<file path="config.mk">
export PLATFORM = asap7
export DESIGN_NAME = pipelined_addsub
export DESIGN_NICKNAME = d
export VERILOG_FILES = /design/src/rtl/alu_pkg.sv /design/src/rtl/addsub_slice.sv /design/src/rtl/pipelined_addsub.sv
export SDC_FILE = /design/constraint.sdc
export NUM_CORES = 1
export LEC_CHECK = 0
export ABC_AREA = 1
export BUFFER_PORTS_ARGS = -buffer_cell BUFx4_ASAP7_75t_R
export CORE_ASPECT_RATIO = 0.75
export CORE_UTILIZATION = 50
export CORNER = BC
export CTS_BUF_LIST = BUFx8_ASAP7_75t_R
export DETAILED_ROUTE_END_ITERATION = 6
export GPL_TIMING_DRIVEN = 1
export PLACE_DENSITY_LB_ADDON = 0.3
export SYNTH_ARGS = -nofsm -noshare
export SYNTH_HDL_FRONTEND = slang
export SYNTH_HIERARCHICAL = 1
export SYNTH_MINIMUM_KEEP_SIZE = 0
export SYNTH_SLANG_ARGS = --single-unit
</file>
<file path="constraint.sdc">
# times in ps, capacitances in fF
create_clock -name clk -period 330 [get_ports clk]
set_input_delay 49.5 -clock clk [delete_from_list [all_inputs] [get_ports clk]]
set_output_delay 49.5 -clock clk [all_outputs]
set_load 5 [all_outputs]
</file>
<file path="src/rtl/alu_pkg.sv">
// Shared ALU definitions: add/subtract opcode encoding, status flag bit order and
// small helpers that decode an opcode into B inversion and stage-0 carry-in.
package alu_pkg;

    localparam logic [1:0] OP_ADD = 2'b00;  // a + b
    localparam logic [1:0] OP_SUB = 2'b01;  // a + ~b + 1
    localparam logic [1:0] OP_ADC = 2'b10;  // a + b + cin
    localparam logic [1:0] OP_SBC = 2'b11;  // a + ~b + cin

    // Bit positions inside a packed status-flag vector.
    localparam int unsigned FLAG_COUT = 0;
    localparam int unsigned FLAG_OVF  = 1;
    localparam int unsigned FLAG_ZERO = 2;
    localparam int unsigned FLAG_NEG  = 3;
    localparam int unsigned NUM_FLAGS = 4;

    // SUB and SBC both work on the one's complement of B.
    function automatic logic op_inverts_b(input logic [1:0] op);
        return (op == OP_SUB) || (op == OP_SBC);
    endfunction

    function automatic logic op_carry_in(input logic [1:0] op, input logic cin);
        logic c;
        case (op)
            OP_ADD:  c = 1'b0;
            OP_SUB:  c = 1'b1;
            default: c = cin;
        endcase
        return c;
    endfunction

endpackage

</file>
<file path="src/rtl/addsub_slice.sv">
// One carry-chain slice of the pipelined adder.
// Ports:
//   a_i, b_i  SW-bit slice operands (b_i already inverted for subtract ops)
//   cin_i     carry into the slice
//   sum_o     SW-bit slice sum
//   cout_o    carry out of the slice MSB
//   cmsb_o    carry into the slice MSB (used for signed overflow in the top slice)
module addsub_slice #(
    parameter int unsigned SW = 8
) (
    input  logic [SW-1:0] a_i,
    input  logic [SW-1:0] b_i,
    input  logic          cin_i,
    output logic [SW-1:0] sum_o,
    output logic          cout_o,
    output logic          cmsb_o
);

    logic [SW:0] full;

    always_comb begin
        full   = {1'b0, a_i} + {1'b0, b_i} + {{SW{1'b0}}, cin_i};
        sum_o  = full[SW-1:0];
        cout_o = full[SW];
        // The sum bit is a ^ b ^ carry-in, so the carry into the MSB can be recovered from it.
        cmsb_o = a_i[SW-1] ^ b_i[SW-1] ^ full[SW-1];
    end

endmodule

</file>
<file path="src/rtl/pipelined_addsub.sv">
// Pipelined two-operand add/subtract unit with valid/ready handshake.
// The WIDTH-bit carry chain is split into STAGES registered slices of SW = WIDTH/STAGES bits.
// Each beat carries its not-yet-added upper operand slices forward and its finished lower
// result slices along with it, so the full result leaves the last stage aligned.
// Optional build macro ADDSUB_SAT_EN: signed saturation of the result on overflow.
// Ports:
//   clk, rst                 clock, synchronous active-high reset
//   in_valid/in_ready        input handshake; in_ready = !out_valid | out_ready
//   in_op, in_a, in_b, in_cin  opcode (ADD/SUB/ADC/SBC), operands, carry-in
//   out_valid/out_ready      output handshake
//   out_result               WIDTH-bit sum/difference (modulo 2^WIDTH)
//   out_cout, out_ovf        carry out of MSB (1 = no borrow on subtract), signed overflow
//   out_zero, out_neg        result is zero, result MSB
module pipelined_addsub
    import alu_pkg::*;
#(
    parameter int unsigned WIDTH  = 32,
    parameter int unsigned STAGES = 4
) (
    input  logic             clk,
    input  logic             rst,
    input  logic             in_valid,
    output logic             in_ready,
    input  logic [1:0]       in_op,
    input  logic [WIDTH-1:0] in_a,
    input  logic [WIDTH-1:0] in_b,
    input  logic             in_cin,
    output logic             out_valid,
    input  logic             out_ready,
    output logic [WIDTH-1:0] out_result,
    output logic             out_cout,
    output logic             out_ovf,
    output logic             out_zero,
    output logic             out_neg
);

    localparam int unsigned SW   = WIDTH / STAGES;
    localparam int unsigned LAST = STAGES - 1;
    // Intermediate stage registers; the last stage is the output register itself.
    localparam int unsigned NMID = (STAGES > 1) ? STAGES - 1 : 1;

    if (STAGES < 1 || (WIDTH % STAGES) != 0) begin : g_param_check
        $error("pipelined_addsub: WIDTH must be a non-zero multiple of STAGES");
    end

    logic             advance;
    logic             accept;
    logic [WIDTH-1:0] b_in;
    logic             cin0;

    // Intermediate stage state.
    logic [NMID-1:0]  valid_d, valid_q;
    logic [NMID-1:0]  carry_d, carry_q;
    logic [WIDTH-1:0] res_d [NMID];
    logic [WIDTH-1:0] res_q [NMID];
    logic [WIDTH-1:0] b_d   [NMID];
    logic [WIDTH-1:0] b_q   [NMID];

    // Output stage state.
    logic                 out_valid_d, out_valid_q;
    logic [WIDTH-1:0]     out_result_d, out_result_q;
    logic [NUM_FLAGS-1:0] flags_d, flags_q;

    // What each stage sees as its input beat.
    logic [STAGES-1:0] src_v;
    logic [STAGES-1:0] src_c;
    logic [WIDTH-1:0]  src_res [STAGES];
    logic [WIDTH-1:0]  src_b   [STAGES];

    logic [SW-1:0]     slice_sum [STAGES];
    logic [STAGES-1:0] slice_cout;
    logic [STAGES-1:0] slice_cmsb;

    logic [WIDTH-1:0] raw_res;
    logic [WIDTH-1:0] final_res;
    logic             raw_cout;
    logic             raw_ovf;

    assign advance = !out_valid_q || out_ready;
    assign accept  = in_valid && advance;
    assign in_ready = advance;

    assign b_in = op_inverts_b(in_op) ? ~in_b : in_b;
    assign cin0 = op_carry_in(in_op, in_cin);

    // res vectors hold A in not-yet-added slices and the sum in completed slices.
    always_comb begin
        src_v[0]   = accept;
        src_c[0]   = cin0;
        src_res[0] = in_a;
        src_b[0]   = b_in;
        for (int k = 1; k < int'(STAGES); k++) begin
            src_v[k]   = valid_q[k-1];
            src_c[k]   = carry_q[k-1];
            src_res[k] = res_q[k-1];
            src_b[k]   = b_q[k-1];
        end
    end

    for (genvar k = 0; k < STAGES; k++) begin : g_slice
        addsub_slice #(
            .SW(SW)
        ) u_slice (
            .a_i   (src_res[k][k*SW +: SW]),
            .b_i   (src_b[k][k*SW +: SW]),
            .cin_i (src_c[k]),
            .sum_o (slice_sum[k]),
            .cout_o(slice_cout[k]),
            .cmsb_o(slice_cmsb[k])
        );
    end

    always_comb begin
        raw_res                  = src_res[LAST];
        raw_res[LAST*SW +: SW]   = slice_sum[LAST];
        raw_cout                 = slice_cout[LAST];
        raw_ovf                  = slice_cmsb[LAST] ^ slice_cout[LAST];
`ifdef ADDSUB_SAT_EN
        // Raw MSB set on overflow means positive overflow, so clamp to max; else clamp to min.
        final_res = raw_ovf ? {~raw_res[WIDTH-1], {(WIDTH-1){raw_res[WIDTH-1]}}} : raw_res;
`else
        final_res = raw_res;
`endif
    end

    always_comb begin
        valid_d      = valid_q;
        carry_d      = carry_q;
        res_d        = res_q;
        b_d          = b_q;
        out_valid_d  = out_valid_q;
        out_result_d = out_result_q;
        flags_d      = flags_q;
        if (advance) begin
            for (int k = 0; k < int'(STAGES) - 1; k++) begin
                valid_d[k]             = src_v[k];
                carry_d[k]             = slice_cout[k];
                res_d[k]               = src_res[k];
                res_d[k][k*SW +: SW]   = slice_sum[k];
                b_d[k]                 = src_b[k];
            end
            out_valid_d = src_v[LAST];
            // Output data only changes with a real beat, so it stays put across bubbles.
            if (src_v[LAST]) begin
                out_result_d       = final_res;
                flags_d[FLAG_COUT] = raw_cout;
                flags_d[FLAG_OVF]  = raw_ovf;
                flags_d[FLAG_ZERO] = (final_res == '0);
                flags_d[FLAG_NEG]  = final_res[WIDTH-1];
            end
        end
    end

    always_ff @(posedge clk) begin
        if (rst) begin
            valid_q      <= '0;
            carry_q      <= '0;
            res_q        <= '{default: '0};
            b_q          <= '{default: '0};
            out_valid_q  <= 1'b0;
            out_result_q <= '0;
            flags_q      <= '0;
        end else begin
            valid_q      <= valid_d;
            carry_q      <= carry_d;
            res_q        <= res_d;
            b_q          <= b_d;
            out_valid_q  <= out_valid_d;
            out_result_q <= out_result_d;
            flags_q      <= flags_d;
        end
    end

    assign out_valid  = out_valid_q;
    assign out_result = out_result_q;
    assign out_cout   = flags_q[FLAG_COUT];
    assign out_ovf    = flags_q[FLAG_OVF];
    assign out_zero   = flags_q[FLAG_ZERO];
    assign out_neg    = flags_q[FLAG_NEG];

endmodule
</file>
==> results of run 1 <==
==> per-stage QoR <==
step	hold slack, ps	cell area [sq um]
after floorplan	34.3	147
after global placement	35.0	157
after detailed placement	35.4	157
after CTS	21.9	163
after global routing	19.0	163
final	23.0	163
==> worst paths after layout <==
kind / to / start
worst max register to register: flags_q[2]$_SDFFE_PP0P_ / b_q[24]$_SDFFE_PP0P_
worst max-delay path: in_ready / out_valid$_SDFFE_PP0P_
worst min register to register: final_res[12]$_SDFFE_PP0P_ / res_q[44]$_SDFFE_PP0P_
worst min-delay path: res_q[89]$_SDFFE_PP0P_ / in_a[25]
==> power by group through the flow <==
stage | sequential (mW) | clock (mW) | combinational (mW)
6_report | 0.985 | 0.641 | 0.511
5_1_grt | 0.988 | 0.677 | 0.535
4_1_cts | 0.986 | 0.649 | 0.512
3_5_place_dp | 1.01 | 0 | 0.512
3_3_place_gp | 1.01 | 0 | 0.508
2_1_floorplan | 1.01 | 0 | 0.434
==> sequential cells by signal (all words and copies together) (netlist names) <==
name / cells
valid_q: 3
flags_q: 3
out_result: 32
out_valid: 1
b_q: 48
res_q: 72
carry_q: 3
final_res: 24
==> critical path, cell delays in order (launching register included) <==
cell      delay [ps]
DFFHQNx1          46
NOR2x2            31
INVx3             34
BUFx4             32
==> area by class of cell <==
class | count | area (sq um)
Inverter | 173 | 7.81
Clock inverter | 14 | 2.42
Multi-Input combinational cell | 704 | 79.6
Clock buffer | 18 | 3.15
Sequential cell | 186 | 54.2
Fill cell | 1517 | 125
Timing Repair Buffer | 119 | 12.5
Tap cell | 108 | 3.15
==> routing by layer <==
metal / vias up / track usage, % / part of all wire (%) / wire length (um)
M3: 373 / 14.0 / 42 / 1030
M5: 0 / 1.59 / 2.3 / 57
M1: 3711 / - / - / -
M6: 0 / 0 / 0 / 0
M2: 4847 / 22.9 / 49 / 1190
M4: 75 / 2.71 / 7.2 / 177
M7: - / 0 / 0 / 0
==> flow_summary.toml, run 1 <==
[sta]
worst_slack_ps = 75.6
worst_pin_slew_ps = 165
slew_headroom_pct = 48.4
finClkSkew_ps = 5.54
rsz0062_at_grt = "no"
setup_viol = 0
max_clock_freq_mhz = 3930
period_share_pct = 77.1
hold_viol = 0
finalCriticalPeriod_ps = 254
setup_tns_ps = 0
slew_viol_final = 0

[placed_design]
dpl.hpwl_um = 1860
port-buffer-count = 108
place_inst = 1290
dpl_worst_slack_ps = 61.8
gp_congestion = 0.550

[final_layout]
n_antenna_cell = 0
mostFrequentLayoutCells = "DFFHQNx1 (186), OA21x2 (185), INVx1 (158), BUFx4 (108), NAND2x1 (94)"
final_common_cell = "DFFHQNx1"
syn_to_final_growth_pct = 10.8
postLayoutCoreUtil_pct = 56.5
fin_nets = 1280
final_cells = 1322
drive_gt1_share_pct = 40.9

[power]
irDropWorstVdd_mv = 4.01
p_int_mw = 1.48
p_sw_share_pct = 30.7
clkPwrFrac_pct = 30.0
p_sw_uw = 656
p_leak_nw = 108
power.density_nw_per_um2 = 13100
seqPwrFrac_pct = 46.1
p_total_mw = 2.14
p_comb_share_pct = 23.9

[clocking]
cts_tree = "built"
root_buffer = "BUFx8"
hold_buffers = 0
cts_max_path_buffers = 2
clock-sinks = 186
postCtsSetupRepairBufs = 0
clk_latency_ps = 52
htreeDepth = 4
post_cts_resized = 0
cts_made_buffers = 17
clk_pin_slew_ps = 20

[die]
die_y_um = 16.9
rows = 54
die_w_um = 21.8
dieArea_sq_um = 367
ios = 109
core_area_sq_um = 288
initial_utilization_pct = 51.0

[global_route]
grt_pass1_wl_um = 4040
overflow = 0
grt_pass1_vias = 8196
grt_usage_pct = 8.36
grt_max_degree = 113

[detailed_routing]
drt-vias-per-instance = 6.81
drt_pass1_iterations = 3
ant_nets = 0
wl_per_cell_um = 1.85
routed_wirelength_um = 2450
vias = 9006
drt-initial-drc-count = 119
drc = 0

[critical_path]
cp_data_arrival_time_ps = 205
required_ps = 281
ff2ff_setup_slack_ps = 81
crit_fanout = 16
crit_path_start_kind = "register"
crit_type = "reg -> out"
reg2regPathDepth = 14
worst_setup_path_end_kind = "primary output"

[hold_path]
hp-class = "in -> reg"
hold_depth = 2

[synthesis]
synth_cells = 1127
postSynthAreaPerCell_sq_um = 0.130
ys.warnings.count = 36
synthesis.nets = 1206
syn_area_sq_um = 147

[job]
cap_violations = 0

[run_status]
status = "completed"
(Power assumes the default switching activity.)
==> run 2: changes to the inputs <==
Clock period 330 ps to 230 ps, I/O delays scaled along.
==> run 2 against run 1 <==
First-iteration DRC count is 60% higher. Utilization is 1.1 points higher. Global-route usage is 0.077 points higher. The flow now finishes with violations (setup timing). Sequential cell count stayed put. Combinational power is 47% higher.
==> flow_summary.toml, run 2 (synthesis gave the netlist of run 1 again) <==
[final_layout]
final_common_cell = "DFFHQNx1"
mostFrequentLayoutCells = "DFFHQNx1 (186), OA21x2 (185), INVx1 (156), BUFx4 (108), NAND2x1 (94)"
syn_to_final_growth_pct = 13.0
final_cells = 1351
seqCellArea_sq_um = 54.2
drive_gt1_share_pct = 42.5
multi_input_area_sq_um = 79.6
n_antenna_cell = 0
largest_register_ffs = 72
fin_nets = 1309
regMostFlops = "res_q"
fill_cells = 1472

[sta]
whs_ps = 7.44
setup_tns_ps = -8.80
rsz0062_at_grt = "yes"
finClkSkew_ps = 4.81
finalCriticalPeriod_ps = 239
worst_slack_ps = -8.80
hold_viol = 0
setup_viol = 1
worst_pin_slew_ps = 118
period_share_pct = 104
slew_viol_final = 0
slew_headroom_pct = 63.0
max_clock_freq_mhz = 4190

[hold_path]
hp-class = "in -> reg"
hold_depth = 2
min_to = "res_q[88]$_SDFFE_PP0P_"
min_from = "in_a[24]"

[die]
dieArea_sq_um = 367
rows = 54
core_area_sq_um = 288
ios = 109
initial_utilization_pct = 51.0
die_w_um = 21.8
die_y_um = 16.9

[detailed_routing]
routed_wirelength_um = 2450
vias = 8967
wl_m3_um = 1070
m2_length_um = 1150
drt-initial-drc-count = 190
routed-wl-m4_um = 175
drc = 0
drt_pass1_iterations = 4
wl_per_cell_um = 1.81
drt-vias-per-instance = 6.64
ant_nets = 0

[clocking]
htreeDepth = 4
hold_buffers = 0
clock-sinks = 186
clk_latency_ps = 51
clk_pin_slew_ps = 18
postCtsSetupRepairBufs = 0
cts_tree = "built"
root_buffer = "BUFx8"
cts_max_path_buffers = 2
cts_made_buffers = 17

[global_route]
grt_pass1_vias = 8364
grt_pass1_wl_um = 4100
grt_max_degree = 66
grt_usage_pct = 8.44
overflow = 0

[power]
power.density_nw_per_um2 = 18600
irDropWorstVdd_mv = 5.90
p_leak_nw = 111

[critical_path]
slowest_stage = "DFFHQNx1"
crit_type = "reg -> reg"
path_delay_family = "simple AND/OR/NAND/NOR gates"
required_ps = 265
worst_setup_path_end_kind = "register"
reg2reg_to = "flags_q[2]$_SDFFE_PP0P_"
cp_data_arrival_time_ps = 274
crit_chain = "INVx2 -> FAx1 -> INVx2 -> FAx1 -> NOR3x1 -> OAI21x1 -> NAND2x1 -> NOR2x1 -> AND2x2 -> NAND2x1 -> NOR2x1 -> NAND3x1 -> AOI21x1"
reg2regPathDepth = 13
critical_path_buf_inv_count = 2
timing.rr.start = "res_q[24]$_SDFFE_PP0P_"
ff2ff_setup_slack_ps = -9
cpPeakStageDelay_ps = 43
crit_fanout = 3
crit_path_start_kind = "register"

[placed_design]
place_inst = 1319
gp_congestion = 0.541
port-buffer-count = 108
dpl.hpwl_um = 1900

[job]
cap_violations = 0

[run_status]
violations = "setup timing"
status = "complete, but fails checks"
run 2: cell count changes in the layout (fill, tap and decap cells not counted), sizes merged:
| cell | delta |
|---|---|
| CKINVDC | +3 |
| INV | -2 |
| BUF | +28 |
run 2: cell type report:
class	count	area share (%)
sequential	186	32.6
clock inverter	15	1.91
tap	108	1.90
clock buffer	17	1.79
timing repair buffer	148	9.13
inverter	173	4.72
multi-input combinational	704	47.9
run 2: how the worst max path moves through the flow:
stage,start,endpoint,cells after the start
after floorplan,res_q[24]$_SDFFE_PP0P_,flags_q[2]$_SDFFE_PP0P_,14
after global placement,res_q[24]$_SDFFE_PP0P_,flags_q[2]$_SDFFE_PP0P_,14
after detailed placement,res_q[24]$_SDFFE_PP0P_,flags_q[2]$_SDFFE_PP0P_,14
after CTS,res_q[24]$_SDFFE_PP0P_,flags_q[2]$_SDFFE_PP0P_,14
after global routing,res_q[24]$_SDFFE_PP0P_,flags_q[2]$_SDFFE_PP0P_,14
final,res_q[24]$_SDFFE_PP0P_,flags_q[2]$_SDFFE_PP0P_,13
run 2: power breakdown:
| part | switching [mW] | internal (mW) |
|---|---|---|
| clock | 0.535 | 0.399 |
| combinational | 0.369 | 0.380 |
| sequential | 0.0629 | 1.35 |
| total | 0.967 | 2.13 |
run 2: per-layer routing:
layer | global-route usage, % | vias to the layer above | part of all wire [%]
M5 | 1.69 | 0 | 2.2
M4 | 2.74 | 72 | 7.1
M3 | 14.8 | 343 | 44
M1 | - | 3769 | -
M6 | 0 | 0 | 0
M2 | 22.2 | 4783 | 47
M7 | 0 | - | 0
run 2: per-stage QoR:
| stage | cell area (sq um) | worst slack (ps) | utilization [%] | power (mW) |
|---|---|---|---|---|
| after global placement | 160 | -7.84 | 55.5 | 2.20 |
| after global routing | 166 | -21.7 | 57.7 | 3.18 |
| after detailed placement | 160 | -11.5 | 55.5 | 2.21 |
| final | 166 | -8.80 | 57.7 | 3.09 |
| after CTS | 166 | -8.22 | 57.7 | 3.11 |
| after floorplan | 147 | -8.10 | - | 2.07 |
run 2: worst register-to-register path, stage by stage (launching register included):
cell,delay (ps)
DFFHQNx1,43
INVx2,9
FAx1,25
INVx2,13
FAx1,28
NOR3x1,24
OAI21x1,13
NAND2x1,10
NOR2x1,8
AND2x2,15
NAND2x1,7
NOR2x1,9
NAND3x1,8
AOI21x1,10
run 2: timing repair:
item                                    in CTS  in global routing
resized for setup                            0                  1
pin swaps                                    0                  3
endpoints found under the setup margin       1                  2
==> run 3: changes to the inputs <==
==> constraint.sdc (replaced) <==
# times in ps, capacitances in fF
create_clock -name clk -period 230 [get_ports clk]
set_input_delay 0 -clock clk [delete_from_list [all_inputs] [get_ports clk]]
set_output_delay 0 -clock clk [all_outputs]
set_load 5 [all_outputs]
==> run 3 against run 2 <==
The run still ends with setup timing unresolved. Register-to-register slack lost 8 ps. Setup slack lost 7.5 ps. Sequential cell count is the same. Count of clock-buffer cells in the layout grew 1. Final area grew 4.0%. Clock skew grew 0.99 ps.
==> flow_summary.toml, run 3 (synthesis gave the netlist of run 1 again) <==
[sta]
worst_slack_ps = -16.3
finClkSkew_ps = 5.79
slew_viol_final = 0
setup_viol = 2
whs_ps = 2.80
hold_viol = 0
setup_tns_ps = -17.4
slew_headroom_pct = 58.8
rsz0062_at_grt = "yes"
worst_pin_slew_ps = 132
period_share_pct = 107
finalCriticalPeriod_ps = 246
max_clock_freq_mhz = 4060

[run_status]
violations = "setup timing"
status = "complete, but fails checks"

[clocking]
cts_tree = "built"
clk_pin_slew_ps = 17
clock-sinks = 186
clk_latency_ps = 52
cts_max_path_buffers = 2
htreeDepth = 4
cts_made_buffers = 17
root_buffer = "BUFx8"

[die]
die_w_um = 21.8
initial_utilization_pct = 51.0
ios = 109
die_y_um = 16.9
dieArea_sq_um = 367
core_area_sq_um = 288
rows = 54

[critical_path]
crit_chain = "INVx1 -> FAx1 -> INVx2 -> FAx1 -> BUFx3 -> NOR3x1 -> OAI21x1 -> NAND2x1 -> NOR2x1 -> AND2x2 -> NAND2x1 -> NOR2x1 -> NAND3x1 -> AOI21x1"
crit_fanout = 3
cpPeakStageDelay_ps = 40
crit_path_start_kind = "register"
slowest_stage = "DFFHQNx1"
worst_setup_path_end_kind = "register"
cp_data_arrival_time_ps = 282
required_ps = 266
crit_type = "reg -> reg"

[power]
irDropWorstVdd_mv = 7.68
p_total_mw = 3.12
p_leak_nw = 115
power.density_nw_per_um2 = 18000

[final_layout]
regMostFlops = "res_q"
seqCellArea_sq_um = 54.2
largest_register_ffs = 72
postLayoutCoreUtil_pct = 60.0
n_antenna_cell = 0
drive_gt1_share_pct = 46.8
syn_to_final_growth_pct = 17.5
mostFrequentLayoutCells = "DFFHQNx1 (186), OA21x2 (185), INVx1 (157), BUFx2 (117), BUFx4 (108)"
fill_cells = 1459
final_common_cell = "DFFHQNx1"
fin_nets = 1413
multi_input_area_sq_um = 79.6

[global_route]
grt_pass1_wl_um = 4270
grt_pass1_vias = 8876
grt_usage_pct = 8.80
grt_max_degree = 77
overflow = 0

[detailed_routing]
drt-vias-per-instance = 6.59
drt-initial-drc-count = 194
wl_per_cell_um = 1.77
drt_pass1_iterations = 4
ant_nets = 0
vias = 9585
drc = 0
routed_wirelength_um = 2580

[job]
cap_violations = 0

[placed_design]
port-buffer-count = 108
dpl.hpwl_um = 1860
gp_congestion = 0.553
dpl_worst_slack_ps = -10.8

[hold_path]
hp-class = "in -> reg"
-- run 3: cell count changes in the layout (fill, tap and decap cells not counted), moves of 2 or more --
cell and change:
BUFx2 +117, BUFx3 -7, BUFx6f -7, CKINVDCx5p33 +2, CKINVDCx6p67 -3, INVx8 +2
-- run 3: worst paths after layout --
check	endpoint	start	cells past startpoint	slack, ps
worst max-delay path	flags_q[2]$_SDFFE_PP0P_	res_q[24]$_SDFFE_PP0P_	14	-16
worst min-delay path	res_q[80]$_SDFFE_PP0P_	in_a[16]	5	3
worst max register to register	flags_q[2]$_SDFFE_PP0P_	res_q[24]$_SDFFE_PP0P_	14	-16
worst min register to register	res_q[24]$_SDFFE_PP0P_	res_q[56]$_SDFFE_PP0P_	1	31
-- run 3: layer usage --
layer	GRT usage (%)	vias to the layer above	wire length, um
M7	0	-	0
M6	0	0	0
M5	1.92	0	65
M4	2.69	82	165
M3	15.7	353	1140
M2	22.9	5174	1210
M1	-	3976	-
-- run 3: cell type report --
cell class	instances	area share, %
clock buffer	18	1.82
clock inverter	14	1.35
inverter	173	4.53
multi-input combinational	704	46.1
sequential	186	31.4
tap	108	1.82
timing repair buffer	252	13.0
-- run 3: stage by stage --
step / instances / instance area, sq um
global route: 1455 / 173
detailed placement: 1305 / 159
CTS: 1450 / 172
global placement: 1305 / 159
floorplan: 1127 / 147
finish: 1455 / 173
-- run 3: where the power goes --
part | total (mW) | switching, mW | internal, mW
Combinational | 0.786 | 0.379 | 0.407
Clock | 0.919 | 0.514 | 0.406
Sequential | 1.41 | 0.0639 | 1.35
Total | 3.12 | 0.957 | 2.16
-- run 3: timing repair --
| action | in CTS | in global routing |
|---|---|---|
| endpoints found under the hold margin | 57 | 4 |
| resized for setup | 1 | 0 |
| setup endpoints to repair | 2 | 2 |
| hold buffers | 113 | 4 |
| setup buffers | 1 | 1 |
| pin swaps | 5 | 2 |
-- run 3: worst max-delay path: cells and delay by family (launching register included) --
| kind | cells | cell delay, ps |
|---|---|---|
| AND/OR/NAND/NOR | 7 | 71 |
| flip-flops | 1 | 40 |
| adder cells (fa/ha/maj) | 2 | 51 |
| AO/OA/AOI/OAI | 2 | 21 |
| buffers and inverters | 3 | 44 |
